<file path="src/rtl/nn_param_pkg.sv">
// Shared sizing, slot layout and FSM encoding for the perceptron parameter loader.
// Latency: n/a (declarations only).
// Backpressure: n/a (declarations only).
package nn_param_pkg;

    localparam int NUM_NEURONS       = 4;
    localparam int NUM_INPUTS        = 4;
    localparam int PARAMS_PER_NEURON = NUM_INPUTS + 2;
    localparam int SLOT_BIAS         = NUM_INPUTS;
    localparam int SLOT_TH           = NUM_INPUTS + 1;

    typedef enum logic [1:0] {
        IDLE  = 2'd0,
        LOAD  = 2'd1,
        CHECK = 2'd2
    } state_t;

    // Flat byte index of (neuron, slot) inside the parameter vector.
    function automatic int unsigned param_idx(input int unsigned neuron,
                                              input int unsigned slot);
        return neuron * PARAMS_PER_NEURON + slot;
    endfunction

endpackage

</file>
<file path="src/rtl/sync_rise_detect.sv">
// Brings an asynchronous pin into clk domain and flags its rising edges as one-cycle pulses.
// Latency: pin edge meeting setup shows as rise after the 2nd clk, acted on at the 3rd.
// Backpressure: none; every sampled rising edge produces exactly one pulse.
//
// Ports: clk, reset (async active-high), async_in (raw pin), rise (1-cycle pulse).
module sync_rise_detect (
    input  logic clk,
    input  logic reset,
    input  logic async_in,
    output logic rise
);

    logic sync1;
    logic sync2;
    logic dly;

    always_ff @(posedge clk or posedge reset) begin
        if (reset) begin
            sync1 <= 1'b0;
            sync2 <= 1'b0;
            dly   <= 1'b0;
        end else begin
            sync1 <= async_in;
            sync2 <= sync1;
            dly   <= sync2;
        end
    end

    assign rise = sync2 & ~dly;

endmodule

</file>
<file path="src/rtl/nn_param_loader.sv">
// Assembles a byte-serial parameter frame, verifies its additive checksum, commits it atomically.
// Latency: params_flat updates 1 clk after the checksum byte is accepted (3 clks after its strobe).
// Backpressure: none; strobes outside LOAD are dropped, a silent LOAD aborts after TIMEOUT_CYCLES.
//
// Ports: clk, reset (async active-high), data_in/strobe/start (async pins),
//        params_flat (active set), params_valid, busy, chk_err, tmo_err, byte_count.
module nn_param_loader #(
    parameter int NUM_NEURONS    = nn_param_pkg::NUM_NEURONS,
    parameter int NUM_INPUTS     = nn_param_pkg::NUM_INPUTS,
    parameter int TIMEOUT_CYCLES = 50000
) (
    input  logic                                        clk,
    input  logic                                        reset,
    input  logic [7:0]                                  data_in,
    input  logic                                        strobe,
    input  logic                                        start,
    output logic [8*NUM_NEURONS*(NUM_INPUTS+2)-1:0]     params_flat,
    output logic                                        params_valid,
    output logic                                        busy,
    output logic                                        chk_err,
    output logic                                        tmo_err,
    output logic [4:0]                                  byte_count
);

    import nn_param_pkg::*;

    localparam int NB  = NUM_NEURONS * (NUM_INPUTS + 2);
    localparam int TW  = $clog2(TIMEOUT_CYCLES + 1);
    localparam logic [4:0]    NB_CNT   = 5'(NB);
    localparam logic [TW-1:0] TMO_LAST = TW'(TIMEOUT_CYCLES - 1);

    logic          strobe_rise;
    logic          start_rise;
    state_t        state;
    logic [8*NB-1:0] shadow;
    logic [7:0]    sum;
    logic [7:0]    checksum;
    logic [TW-1:0] tmo_cnt;

    sync_rise_detect u_strobe_sync (
        .clk      (clk),
        .reset    (reset),
        .async_in (strobe),
        .rise     (strobe_rise)
    );

    sync_rise_detect u_start_sync (
        .clk      (clk),
        .reset    (reset),
        .async_in (start),
        .rise     (start_rise)
    );

    assign busy = (state != IDLE);

    always_ff @(posedge clk or posedge reset) begin
        if (reset) begin
            state        <= IDLE;
            shadow       <= '0;
            params_flat  <= '0;
            params_valid <= 1'b0;
            chk_err      <= 1'b0;
            tmo_err      <= 1'b0;
            byte_count   <= '0;
            sum          <= '0;
            checksum     <= '0;
            tmo_cnt      <= '0;
        end else if (start_rise) begin
            // A start in any state opens a fresh frame; a coincident strobe is
            // deliberately dropped and any pending CHECK is abandoned.
            state      <= LOAD;
            byte_count <= '0;
            sum        <= '0;
            chk_err    <= 1'b0;
            tmo_err    <= 1'b0;
            tmo_cnt    <= '0;
        end else begin
            case (state)
                LOAD: begin
                    if (strobe_rise) begin
                        tmo_cnt <= '0;
                        if (byte_count != NB_CNT) begin
                            shadow[{byte_count, 3'b000} +: 8] <= data_in;
                            sum        <= sum + data_in;
                            byte_count <= byte_count + 5'd1;
                        end else begin
                            checksum <= data_in;
                            state    <= CHECK;
                        end
                    end else if (tmo_cnt == TMO_LAST) begin
                        tmo_err <= 1'b1;
                        state   <= IDLE;
                    end else begin
                        tmo_cnt <= tmo_cnt + 1'b1;
                    end
                end
                CHECK: begin
                    // Only place the active set ever changes: whole frame or nothing.
                    if (sum == checksum) begin
                        params_flat  <= shadow;
                        params_valid <= 1'b1;
                    end else begin
                        chk_err <= 1'b1;
                    end
                    state <= IDLE;
                end
                default: state <= IDLE;
            endcase
        end
    end

endmodule

</file>
<file path="config.mk">
export PLATFORM = asap7
export DESIGN_NAME = nn_param_loader
export DESIGN_NICKNAME = d
export VERILOG_FILES = /design/src/rtl/nn_param_pkg.sv /design/src/rtl/sync_rise_detect.sv /design/src/rtl/nn_param_loader.sv
export SDC_FILE = /design/constraint.sdc
export NUM_CORES = 1
export LEC_CHECK = 0
export ABC_AREA = 1
export BUFFER_PORTS_ARGS = -buffer_cell BUFx2_ASAP7_75t_R
export CAP_MARGIN = 20
export CORE_UTILIZATION = 57
export CORNER = TC
export CTS_CLUSTER_DIAMETER = 50
export DETAILED_ROUTE_END_ITERATION = 7
export HOLD_SLACK_MARGIN = 3.0
export PLACE_DENSITY_LB_ADDON = 0.3
export REMOVE_ABC_BUFFERS = 1
export SETUP_SLACK_MARGIN = 10.0
export SYNTH_ARGS = -nofsm -noshare
export SYNTH_HDL_FRONTEND = slang
export SYNTH_SLANG_ARGS = --single-unit
</file>
<file path="constraint.sdc">
# times in ps, capacitances in fF
create_clock -name clk -period 2310 [get_ports clk]
set_clock_uncertainty 15 [all_clocks]
set_input_delay 231 -clock clk [delete_from_list [all_inputs] [get_ports clk]]
set_output_delay 231 -clock clk [all_outputs]
set_load 1 [all_outputs]
</file>
==> summary.md, run 1 <==
| Metric | Value |
|---|---|
| Setup Buffers After CTS | `0` |
| Worst Max-Slew Pin Slew | `about 290 ps` |
| Row cnt | `87` |
| WL final | `just over 6000 µm` |
| Worst-Skew Late Latency | `approximately 97 ps` |
| Final Core Density | `65.0%` |
| Critical path class | `flip-flop to flip-flop` |
| Total negative setup slack | `0 ps` |
| Final slew viol count | `0` |
| Fmax | `1650 MHz` |
| Placed insts | `about 2900` |
| Routed Antenna Nets | `0` |
| Vias per cell | `just under 7` |
| GP Congestion | `between 0.5 and 0.6` |
| TritonCTS clock tree | `done` |
| Fraction of final layout cells with drive strength greater than 1 | `13.2%` |
| Crit start category | `flip-flop` |
| Endpoints failing setup | `0` |
| Register area | `approximately 160 µm²` |
| WL M3 | `approximately 3200 µm` |
| Rel. slew slack | `under 10%` |
| N_diodes | `0` |
| Routed via count | `between 20000 and 25000` |
| Cts hold-fix bufs | `0` |
| Syn-to-layout area delta | `13.4%` |
| Commonest non-fill, non-tap cells in the layout | `INVx1 (466), DFFASRHQNx1 (432), TIEHIx1 (432)` |
| P per Cell Area | `between 1000 and 1500 mW/mm²` |
| Worst Path Required | `~2400 ps` |
| Kind of end point of the critical path | `flip-flop` |
| GRT Overall Usage | `about 11%` |
| Die ar. | `~650 µm²` |
| CP startpoint | `u_start_sync.sync2$_DFF_PP0_` |
| Vias in the first global route | `18500` |
| CTS H-tree lvls | `1` |
| R2r startpoint | `u_start_sync.sync2$_DFF_PP0_` |
| Largest net degree at the start of global routing | `roughly 170` |
| Chip Width | `between 20 and 30 µm` |
| Minimum clock period | `607 ps` |
| First-pass GRT wire length | `9780 µm` |
| Main flop type after synthesis | `DFFASRHQNx1` |
| TritonRoute pass-1 iters | `4` |
| Synth cell types | `34` |
| Worst hold slack | `approximately 32 ps` |
| Final Hold Fails | `0` |
| Register bit total from synthesis | `approximately 430` |
| Initial Util | `57.3%` |
| Post-Syn Instances | `between 2000 and 2500` |
| Worst hold path startpoint | `u_strobe_sync.sync1$_DFF_PP0_` |
| Multi-input gate area | `between 100 and 150 µm²` |
| Clock transition at the registers of the reported paths | `between 15 and 20 ps` |
| Leakage | `between 0.2 and 0.3 µW` |
| Final #Nets | `2796` |
| Io pins | `213` |
| Root Driver | `BUFx8` |
| Worst IR Drop VDD | `between 0.0005 and 0.0006 V` |
| Status | `completed` |
| Fillers | `2917` |
| Dpl hpwl | `roughly 4500 µm` |
| Most common cell after layout, fill and taps aside | `INVx1` |
| Remaining global-route overflow | `0` |
| Total CTS buffers | `24` |
| Hold Path Class | `flip-flop to flip-flop` |
| Post-Syn Area | `about 320 µm²` |
| Crit share post-route | `a little over a quarter` |
| Die Y | `about 26 µm` |
| Clk sinks | `between 400 and 500` |
| DRC | `0` |
| Synth warn | `1` |
| IO Port Bufs | `212` |
| Syn avg cell area | `0.144 µm²` |
| Placeable core area | `553 µm²` |
| Ys async rst share | `100%` |
| Finished Layout Cells | `around 3000` |
| WL M4 | `689 µm` |
| Post-CTS sizing | `0` |
| Max layer used | `M5` |
| Routed wire length per instance | `about 2.1 µm` |
| Crit-path max FO | `83` |
| DRT M2 WL | `2110 µm` |
| Max-cap violations | `0` |
| Starting DRC count in detailed routing | `between 400 and 500` |
| Max Root-Sink Buffers | `3` |
| RSZ-0062 raised after global routing | `no` |
| Sequential fraction of the synthesis area | `between 50% and 60%` |
| Crit path DAT | `663 ps` |
layer usage:
layer,track usage (%),up-vias
M1,-,7408
M2,27.7,11200
M3,24.4,1321
M4,2.15,171
M5,1.92,0
M6,0,0
M7,0,-
area by class of cell:
cell class              count  share of cell area, %
flip-flops and latches    432                   45.6
well taps                 174                   1.41
tie cells                 432                   5.26
repair buffers            226                   4.84
clock inverters             5                  0.130
multi-input cells        1193                   34.4
clock buffers              37                   2.60
inverters                 474                   5.82
sequential cells by signal (all words and copies together) (netlist names):
signal,flops
params_valid,1
u_start_sync.dly,1
u_start_sync.sync1,1
state,2
tmo_err,1
tmo_cnt,16
chk_err,1
params_flat,192
shadow,192
u_strobe_sync.dly,1
u_strobe_sync.sync1,1
u_strobe_sync.sync2,1
u_start_sync.sync2,1
checksum,8
byte_count,5
sum,8
cells in the mapped netlist, types with 14 or more instances:
cell type / number / area share (%)
NAND2x1: 409 / 11
OA21x2: 15 / 0.48
OR3x1: 31 / 0.86
AOI21x1: 14 / 0.52
DFFASRHQNx1: 432 / 52
NOR2x1: 100 / 2.8
BUFx3: 29 / 0.80
NAND3x1: 46 / 2.3
AO21x1: 73 / 2.0
AND2x2: 33 / 0.91
OAI21x1: 372 / 14
INVx1: 467 / 6.4
AND3x1: 20 / 0.55
BUFx2: 65 / 1.5
stage by stage:
stage	worst slack, ps	instance area [µm²]	power (µW)
global placement	1741	349	227
CTS	1717	359	386
finish	1703	359	386
detailed placement	1727	349	228
floorplan	860	327	221
global route	1694	359	396
path summary, 6_finish.rpt:
kind                                                 end  slack [ps]  cells past startpoint
max reg2reg                 params_flat[190]$_DFFE_PP0P_        1703                     10
max in group asynchronous        tmo_cnt[11]$_DFFE_PP0P_        1764                      5
min reg2reg                u_strobe_sync.sync2$_DFF_PP0_          32                      1
min in group asynchronous   params_flat[139]$_DFFE_PP0P_         135                      2
max                         params_flat[190]$_DFFE_PP0P_        1703                     10
min                        u_strobe_sync.sync2$_DFF_PP0_          32                      1
critical path: stages, from the launching register on:
cell         delay (ps)
DFFASRHQNx1          60
INVx2                10
AND2x2               31
INVx1                36
AND3x1               38
INVx1                19
NOR2x2               67
BUFx3               100
BUFx6f               86
NAND2x1              28
OAI21x1              14
kinds of logic (layout without fill, tap and decap cells):
group | count (synthesis) | after routing | share of synthesized area [%]
compound gates | 489 | 489 | 17.4
xor+xnor | 18 | 18 | 0.911
fa+ha+maj | 1 | 1 | 0.0644
buf+inv | 578 | 742 | 9.32
flops | 432 | 432 | 51.7
other cells | 1 | 432 | 0.0138
simple gates | 685 | 685 | 20.6
report_power, final:
| group | switching, µW | internal [µW] |
|---|---|---|
| sequential | 4.25 | 163 |
| clock | 76.1 | 85.0 |
| combinational | 42.1 | 15.2 |
| total | 122 | 263 |
Power figures use the tool's default switching activity.
==> run 2: changes to the inputs <==
==> constraint.sdc (replaced) <==
# times in ps, capacitances in fF
create_clock -name clk -period 570 [get_ports clk]
set_clock_uncertainty 15 [all_clocks]
set_input_delay 57 -clock clk [delete_from_list [all_inputs] [get_ports clk]]
set_output_delay 57 -clock clk [all_outputs]
set_load 1 [all_outputs]
==> run 2 against run 1 <==
Register-to-register slack lost 1600 ps. Largest power group unchanged. Critical path depth down 3. Clock-buffer cell count decreased by 8. Largest cell class unchanged.
==> summary.md, run 2 (synthesis results as in run 1) <==
| Metric | Value |
|---|---|
| N_diodes | `0 (unchanged)` |
| Die Y | `25.6 µm (unchanged)` |
| Worst Path Required | `621 ps (-1745 ps)` |
| DRC | `0 (unchanged)` |
| Crit path DAT | `561 ps (-101 ps)` |
| Max Root-Sink Buffers | `3 (unchanged)` |
| Chip Width | `25.6 µm (unchanged)` |
| Remaining global-route overflow | `0 (unchanged)` |
| GRT Overall Usage | `11.6% (+0.11 points)` |
| Root Driver | `BUFx8` |
| Worst IR Drop VDD | `0.00217 V (+290%)` |
| Placeable core area | `553 µm² (unchanged)` |
| Routed Antenna Nets | `0 (unchanged)` |
| Vias in the first global route | `18800 (+1.8%)` |
| Fraction of final layout cells with drive strength greater than 1 | `14.4% (+1.2 points)` |
| WL M4 | `639 µm (-7.3%)` |
| GP Congestion | `0.577 (+1.0%)` |
| Commonest non-fill, non-tap cells in the layout | `INVx1 (466), DFFASRHQNx1 (432), TIEHIx1 (432)` |
| Kind of end point of the critical path | `flip-flop` |
| Critical path class | `flip-flop to flip-flop` |
| Worst hold slack | `11.6 ps (-20.3 ps)` |
| TritonCTS clock tree | `done` |
| Crit share post-route | `89.6% (+63 points)` |
| Fillers | `2795 (-4.2%)` |
| Most common cell after layout, fill and taps aside | `INVx1` |
| Largest regs | `params_flat: 192 flops, shadow: 192 flops, tmo_cnt: 16 flops` |
| Io pins | `213 (unchanged)` |
| Row cnt | `87 (unchanged)` |
| WL M3 | `3260 µm (+1.6%)` |
| Setup Buffers After CTS | `0 (unchanged)` |
| Worst Max-Slew Pin Slew | `247 ps (-47.1 ps)` |
| TritonRoute pass-1 iters | `4 (unchanged)` |
| Fmax | `1960 MHz (+19%)` |
| Leakage | `0.287 µW (+2.0%)` |
| WHS Path Cells | `3 (+2)` |
| Dpl hpwl | `4670 µm (+3.6%)` |
| Worst-Skew Late Latency | `96 ps (about the same)` |
| Syn-to-layout area delta | `14.3%` |
| Rel. slew slack | `22.9% (+15 points)` |
| Starting DRC count in detailed routing | `510 (+2.6%)` |
| WL final | `6260 µm (+1.4%)` |
| Max-cap violations | `0 (unchanged)` |
| Endpoints failing setup | `0 (unchanged)` |
| Hold Path Class | `input port to flip-flop` |
| Crit start category | `flip-flop` |
| First-pass GRT wire length | `9860 µm (+0.77%)` |
| Initial Util | `57.3% (unchanged)` |
| Vias per cell | `6.75 (-0.33%)` |
| Routed via count | `20300 (+0.95%)` |
| Minimum clock period | `511 ps (-96.7 ps)` |
| Total CTS buffers | `23 (-4.2%)` |
| Max layer used | `M5` |
| Status | `completed` |
| Largest net degree at the start of global routing | `75 (-56%)` |
| Final Hold Fails | `0 (unchanged)` |
| Clock transition at the registers of the reported paths | `19 ps (+2 ps)` |
| Die ar. | `654 µm² (unchanged)` |
| CTS H-tree lvls | `1 (unchanged)` |
| Routed wire length per instance | `2.08 µm (+0.11%)` |
| DRT M2 WL | `2170 µm (+2.8%)` |
| Power Total | `1530 µW (+300%)` |
| Final #Nets | `2836 (+1.4%)` |
| Clk sinks | `432 (unchanged)` |
| Crit-path max FO | `19 (-77%)` |
| IO Port Bufs | `212 (unchanged)` |
| R2R depth | `7 (-3)` |
| RSZ-0062 raised after global routing | `no` |
| Final slew viol count | `0 (unchanged)` |
| P per Cell Area | `4220 mW/mm² (+290%)` |
==> run 2: final cells by class <==
cell class                 instances  area, µm²  area share [%]
multi-input combinational       1193        124            34.1
tie                              432       18.9            5.22
clock inverter                    10      0.919           0.254
clock buffer                      29       8.08            2.23
timing repair buffer             267       21.0            5.81
sequential                       432        164            45.2
tap                              174       5.07            1.40
inverter                         474       20.9            5.78
==> run 2: through the flow <==
stage / area (µm²) / std cells / utilization, % / setup TNS [ps] / setup WS, ps
final: 362 / 3011 / 65.5 / 0 / 59.2
after global routing: 362 / 3011 / 65.5 / 0 / 47.5
after CTS: 362 / 3010 / 65.5 / 0 / 69.0
after detailed placement: 352 / 2953 / 63.6 / 0 / 76.5
after global placement: 352 / 2953 / 63.6 / 0 / 85.9
after floorplan: 327 / 2531 / - / -397839 / -706
==> run 2: layer usage <==
metal	global-route usage, %	vias up
M7	0	-
M6	0	0
M5	2.17	0
M4	2.15	182
M3	24.8	1242
M2	27.4	11400
M1	-	7487
==> run 2: timing repair <==
| action | 4_1_cts | 5_1_grt |
|---|---|---|
| hold endpoints to repair | 98 | 1 |
| gates resized for setup | 0 | 0 |
| hold buffers | 18 | 1 |
| setup endpoints to repair | 0 | 0 |
==> run 2: worst paths after layout <==
check,from,to,slack [ps]
min in group asynchronous,reset,params_flat[185]$_DFFE_PP0P_,16
min,data_in[5],checksum[5]$_DFFE_PP0P_,12
max,byte_count[2]$_DFFE_PP0P_,shadow[47]$_DFFE_PP0P_,59
min reg2reg,u_start_sync.sync1$_DFF_PP0_,u_start_sync.sync2$_DFF_PP0_,32
max in group asynchronous,reset,shadow[96]$_DFFE_PP0P_,335
max reg2reg,byte_count[2]$_DFFE_PP0P_,shadow[47]$_DFFE_PP0P_,59
==> run 2: power breakdown <==
group | switching [µW] | total (µW) | internal (µW)
clock network | 312 | 619 | 307
logic | 171 | 235 | 64.3
registers | 17.3 | 676 | 658
total | 500 | 1530 | 1030
==> run 2: critical path, cell delays in order (launching register included) <==
cell	delay, ps
DFFASRHQNx1	105
NAND3x2	62
NOR2x2	29
NOR2x1	37
NAND2x1	68
INVx2	87
NAND2x1	50
OAI21x1	21
==> run 3: changes to the inputs <==
--- a/config.mk
+++ b/config.mk
@@ -8,7 +8,7 @@
 export ABC_AREA = 1
 export BUFFER_PORTS_ARGS = -buffer_cell BUFx2_ASAP7_75t_R
 export CAP_MARGIN = 20
-export CORE_UTILIZATION = 57
+export CORE_UTILIZATION = 55
 export CORNER = TC
 export CTS_CLUSTER_DIAMETER = 50
 export DETAILED_ROUTE_END_ITERATION = 7
==> constraint.sdc (replaced) <==
# times in ps, capacitances in fF
create_clock -name clk -period 440 [get_ports clk]
set_clock_uncertainty 15 [all_clocks]
set_input_delay 44 -clock clk [delete_from_list [all_inputs] [get_ports clk]]
set_output_delay 44 -clock clk [all_outputs]
set_load 1 [all_outputs]
==> run 3 against run 2 <==
Global-route usage down 0.16 points. Final cell count up 1.4%. Design area increased by 0.99%. Sequential power increased by 29%. Die area grew 3.3%. Largest cell class unchanged. Critical path type unchanged. Combinational power up 34%. Critical path depth did not move. Clock power rose by 31%. Utilization is 1.1 points lower. Largest power group unchanged.
==> summary.md, run 3 (synthesis results as in run 1) <==
| Metric | Value |
|---|---|
| Syn-to-layout area delta | `15.5%` |
| FF-to-FF End | `shadow[47]$_DFFE_PP0P_` |
| DRT M2 WL | `2230 µm (+3.1%)` |
| R2r startpoint | `byte_count[0]$_DFFE_PP0P_` |
| GP Congestion | `0.600 (+3.9%)` |
| CP most frequent cell | `NAND2x1` |
| Rel. slew slack | `40.7% (+18 points)` |
| Clk sinks | `432 (unchanged)` |
| GRT Overall Usage | `11.4% (-0.16 points)` |
| Final #Nets | `2874 (+1.3%)` |
| Fraction of final layout cells with drive strength greater than 1 | `15.6% (+1.2 points)` |
| Fmax | `2400 MHz (+23%)` |
| Fillers | `2927 (+4.7%)` |
| Crit-path max FO | `19 (unchanged)` |
| Initial Util | `55.7% (-1.5 points)` |
| Minimum clock period | `416 ps (-94.7 ps)` |
| Commonest non-fill, non-tap cells in the layout | `INVx1 (466), DFFASRHQNx1 (432), TIEHIx1 (432)` |
| Routed wire length per instance | `2.08 µm (+0.21%)` |
| CP startpoint | `byte_count[0]$_DFFE_PP0P_` |
| Endpoints failing setup | `0 (unchanged)` |
| Worst hold path startpoint | `data_in[7]` |
| WL final | `6370 µm (+1.6%)` |
| Most common cell after layout, fill and taps aside | `INVx1` |
| Routed Antenna Nets | `0 (unchanged)` |
| CP peak stage delay | `81 ps (-24 ps)` |
| TritonCTS clock tree | `done` |
| Kind of end point of the critical path | `flip-flop` |
| CP Depth | `7 (unchanged)` |
| Die Y | `26.0 µm (+1.7%)` |
| CTS H-tree lvls | `1 (unchanged)` |
| Starting DRC count in detailed routing | `421 (-17%)` |
| Remaining global-route overflow | `0 (unchanged)` |
| Placed insts | `2979 (+0.88%)` |
| Clock transition at the registers of the reported paths | `19 ps (about the same)` |
| N_diodes | `0 (unchanged)` |
| Row cnt | `88 (+1.1%)` |
| RSZ-0062 raised after global routing | `no` |
| Final Hold Fails | `0 (unchanged)` |
| Hold Path Class | `input port to flip-flop` |
| Setup crit end | `shadow[47]$_DFFE_PP0P_` |
| Leakage | `0.292 µW (+1.9%)` |
| Root Driver | `BUFx8` |
| CP bufs+invs | `1 (unchanged)` |
| Die ar. | `676 µm² (+3.3%)` |
| Worst IR Drop VDD | `0.00395 V (+83%)` |
| Delay-heaviest family, CP | `simple AND/OR/NAND/NOR gates` |
| WL M4 | `641 µm (+0.31%)` |
| Io pins | `213 (unchanged)` |
| Dpl hpwl | `4770 µm (+2.2%)` |
| Crit start category | `flip-flop` |
| Status | `completed` |
| Worst Path Required | `507 ps (-114 ps)` |
| Chip Width | `26.0 µm (+1.7%)` |
| Worst R2R Setup Slack | `24 ps (-35 ps)` |
| Final slew viol count | `0 (unchanged)` |
| DRC | `0 (unchanged)` |
| Total CTS buffers | `23 (unchanged)` |
| Routed via count | `20500 (+0.78%)` |
| Crit share post-route | `94.6% (+4.9 points)` |
| P per Cell Area | `5480 mW/mm² (+30%)` |
| Max layer used | `M5` |
| R2R depth | `7 (unchanged)` |
| Crit path DAT | `483 ps (-79 ps)` |
| Vias per cell | `6.71 (-0.64%)` |
| Critical path class | `flip-flop to flip-flop` |
| Total negative setup slack | `0 ps (unchanged)` |
| Vias in the first global route | `18800 (+0.11%)` |
| IO Port Bufs | `212 (unchanged)` |
| Largest regs | `params_flat: 192 flops, shadow: 192 flops, tmo_cnt: 16 flops` |
| WL M3 | `3350 µm (+2.8%)` |
| Crit-path slowest cell | `DFFASRHQNx1` |
| Cells along the critical path | `NAND3x2 > OR3x1 > NAND2x1 > BUFx3 > NOR2x1 > NAND2x1 > OAI21x1` |
| TritonRoute pass-1 iters | `4 (unchanged)` |
| Worst Max-Slew Pin Slew | `190 ps (-57.2 ps)` |
| Worst-Skew Late Latency | `97 ps (about the same)` |
| Placeable core area | `568 µm² (+2.8%)` |
| Max Root-Sink Buffers | `3 (unchanged)` |
| First-pass GRT wire length | `10100 µm (+2.0%)` |
| Largest net degree at the start of global routing | `68 (-9.3%)` |
| Finished Layout Cells | `3054 (+1.4%)` |
| Max-cap violations | `0 (unchanged)` |
[run 3: worst min-delay path, stage by stage]
cell	delay (ps)
BUFx2	15
BUFx2	27
AND3x1	25
NAND2x1	14
OAI21x1	10
[run 3: where the power goes]
part / switching (µW) / internal [µW] / total, µW / leakage (µW)
combinational: 226 / 89.2 / 315 / 0.206
clock: 403 / 411 / 813 / 0.0140
sequential: 21.8 / 853 / 874 / 0.0726
total: 650 / 1350 / 2000 / 0.292
[run 3: final cells by class]
type | count | area [µm²] | share of cell area, %
Clock buffer | 33 | 8.47 | 2.32
Multi-Input combinational cell | 1193 | 124 | 33.8
Sequential cell | 432 | 164 | 44.8
Inverter | 474 | 20.9 | 5.72
Tap cell | 176 | 5.13 | 1.40
Timing Repair Buffer | 305 | 24.3 | 6.64
Tie cell | 432 | 18.9 | 5.17
Clock inverter | 9 | 0.831 | 0.227
[run 3: routing by layer]
layer / GRT usage, % / vias to the layer above
M1: - / 7565
M2: 27.3 / 11400
M5: 1.59 / 0
M4: 1.84 / 169
M7: 0 / -
M6: 0 / 0
M3: 24.9 / 1324
[run 3: worst min-delay path by stage]
| stage | to | slack, ps | depth (start not counted) |
|---|---|---|---|
| 2_1_floorplan | u_start_sync.sync1$_DFF_PP0_ | 19 | 0 |
| 3_3_place_gp | u_start_sync.sync1$_DFF_PP0_ | 35 | 1 |
| 3_5_place_dp | u_start_sync.sync1$_DFF_PP0_ | 35 | 1 |
| 4_1_cts | shadow[113]$_DFFE_PP0P_ | 9 | 5 |
| 5_1_grt | shadow[55]$_DFFE_PP0P_ | 10 | 5 |
| 6_report | shadow[55]$_DFFE_PP0P_ | 12 | 5 |
[run 3: stage by stage]
| stage | util [%] | hold WS (ps) | total power [µW] | area, µm² | setup slack, ps |
|---|---|---|---|---|---|
| after floorplan | - | 18.6 | 1160 | 327 | -823 |
| after global placement | 62.3 | 34.7 | 1200 | 354 | 55.3 |
| after detailed placement | 62.3 | 34.6 | 1200 | 354 | 46.4 |
| after CTS | 64.4 | 9.29 | 2010 | 366 | 38.0 |
| after global routing | 64.4 | 10.1 | 2060 | 366 | 15.3 |
| final | 64.4 | 12.1 | 2000 | 366 | 23.9 |
[run 3: what timing repair did]
item	in CTS	in global routing
endpoints found under the hold margin	84	0
hold buffers	33	0
setup buffers	0	0
resized for setup	0	0
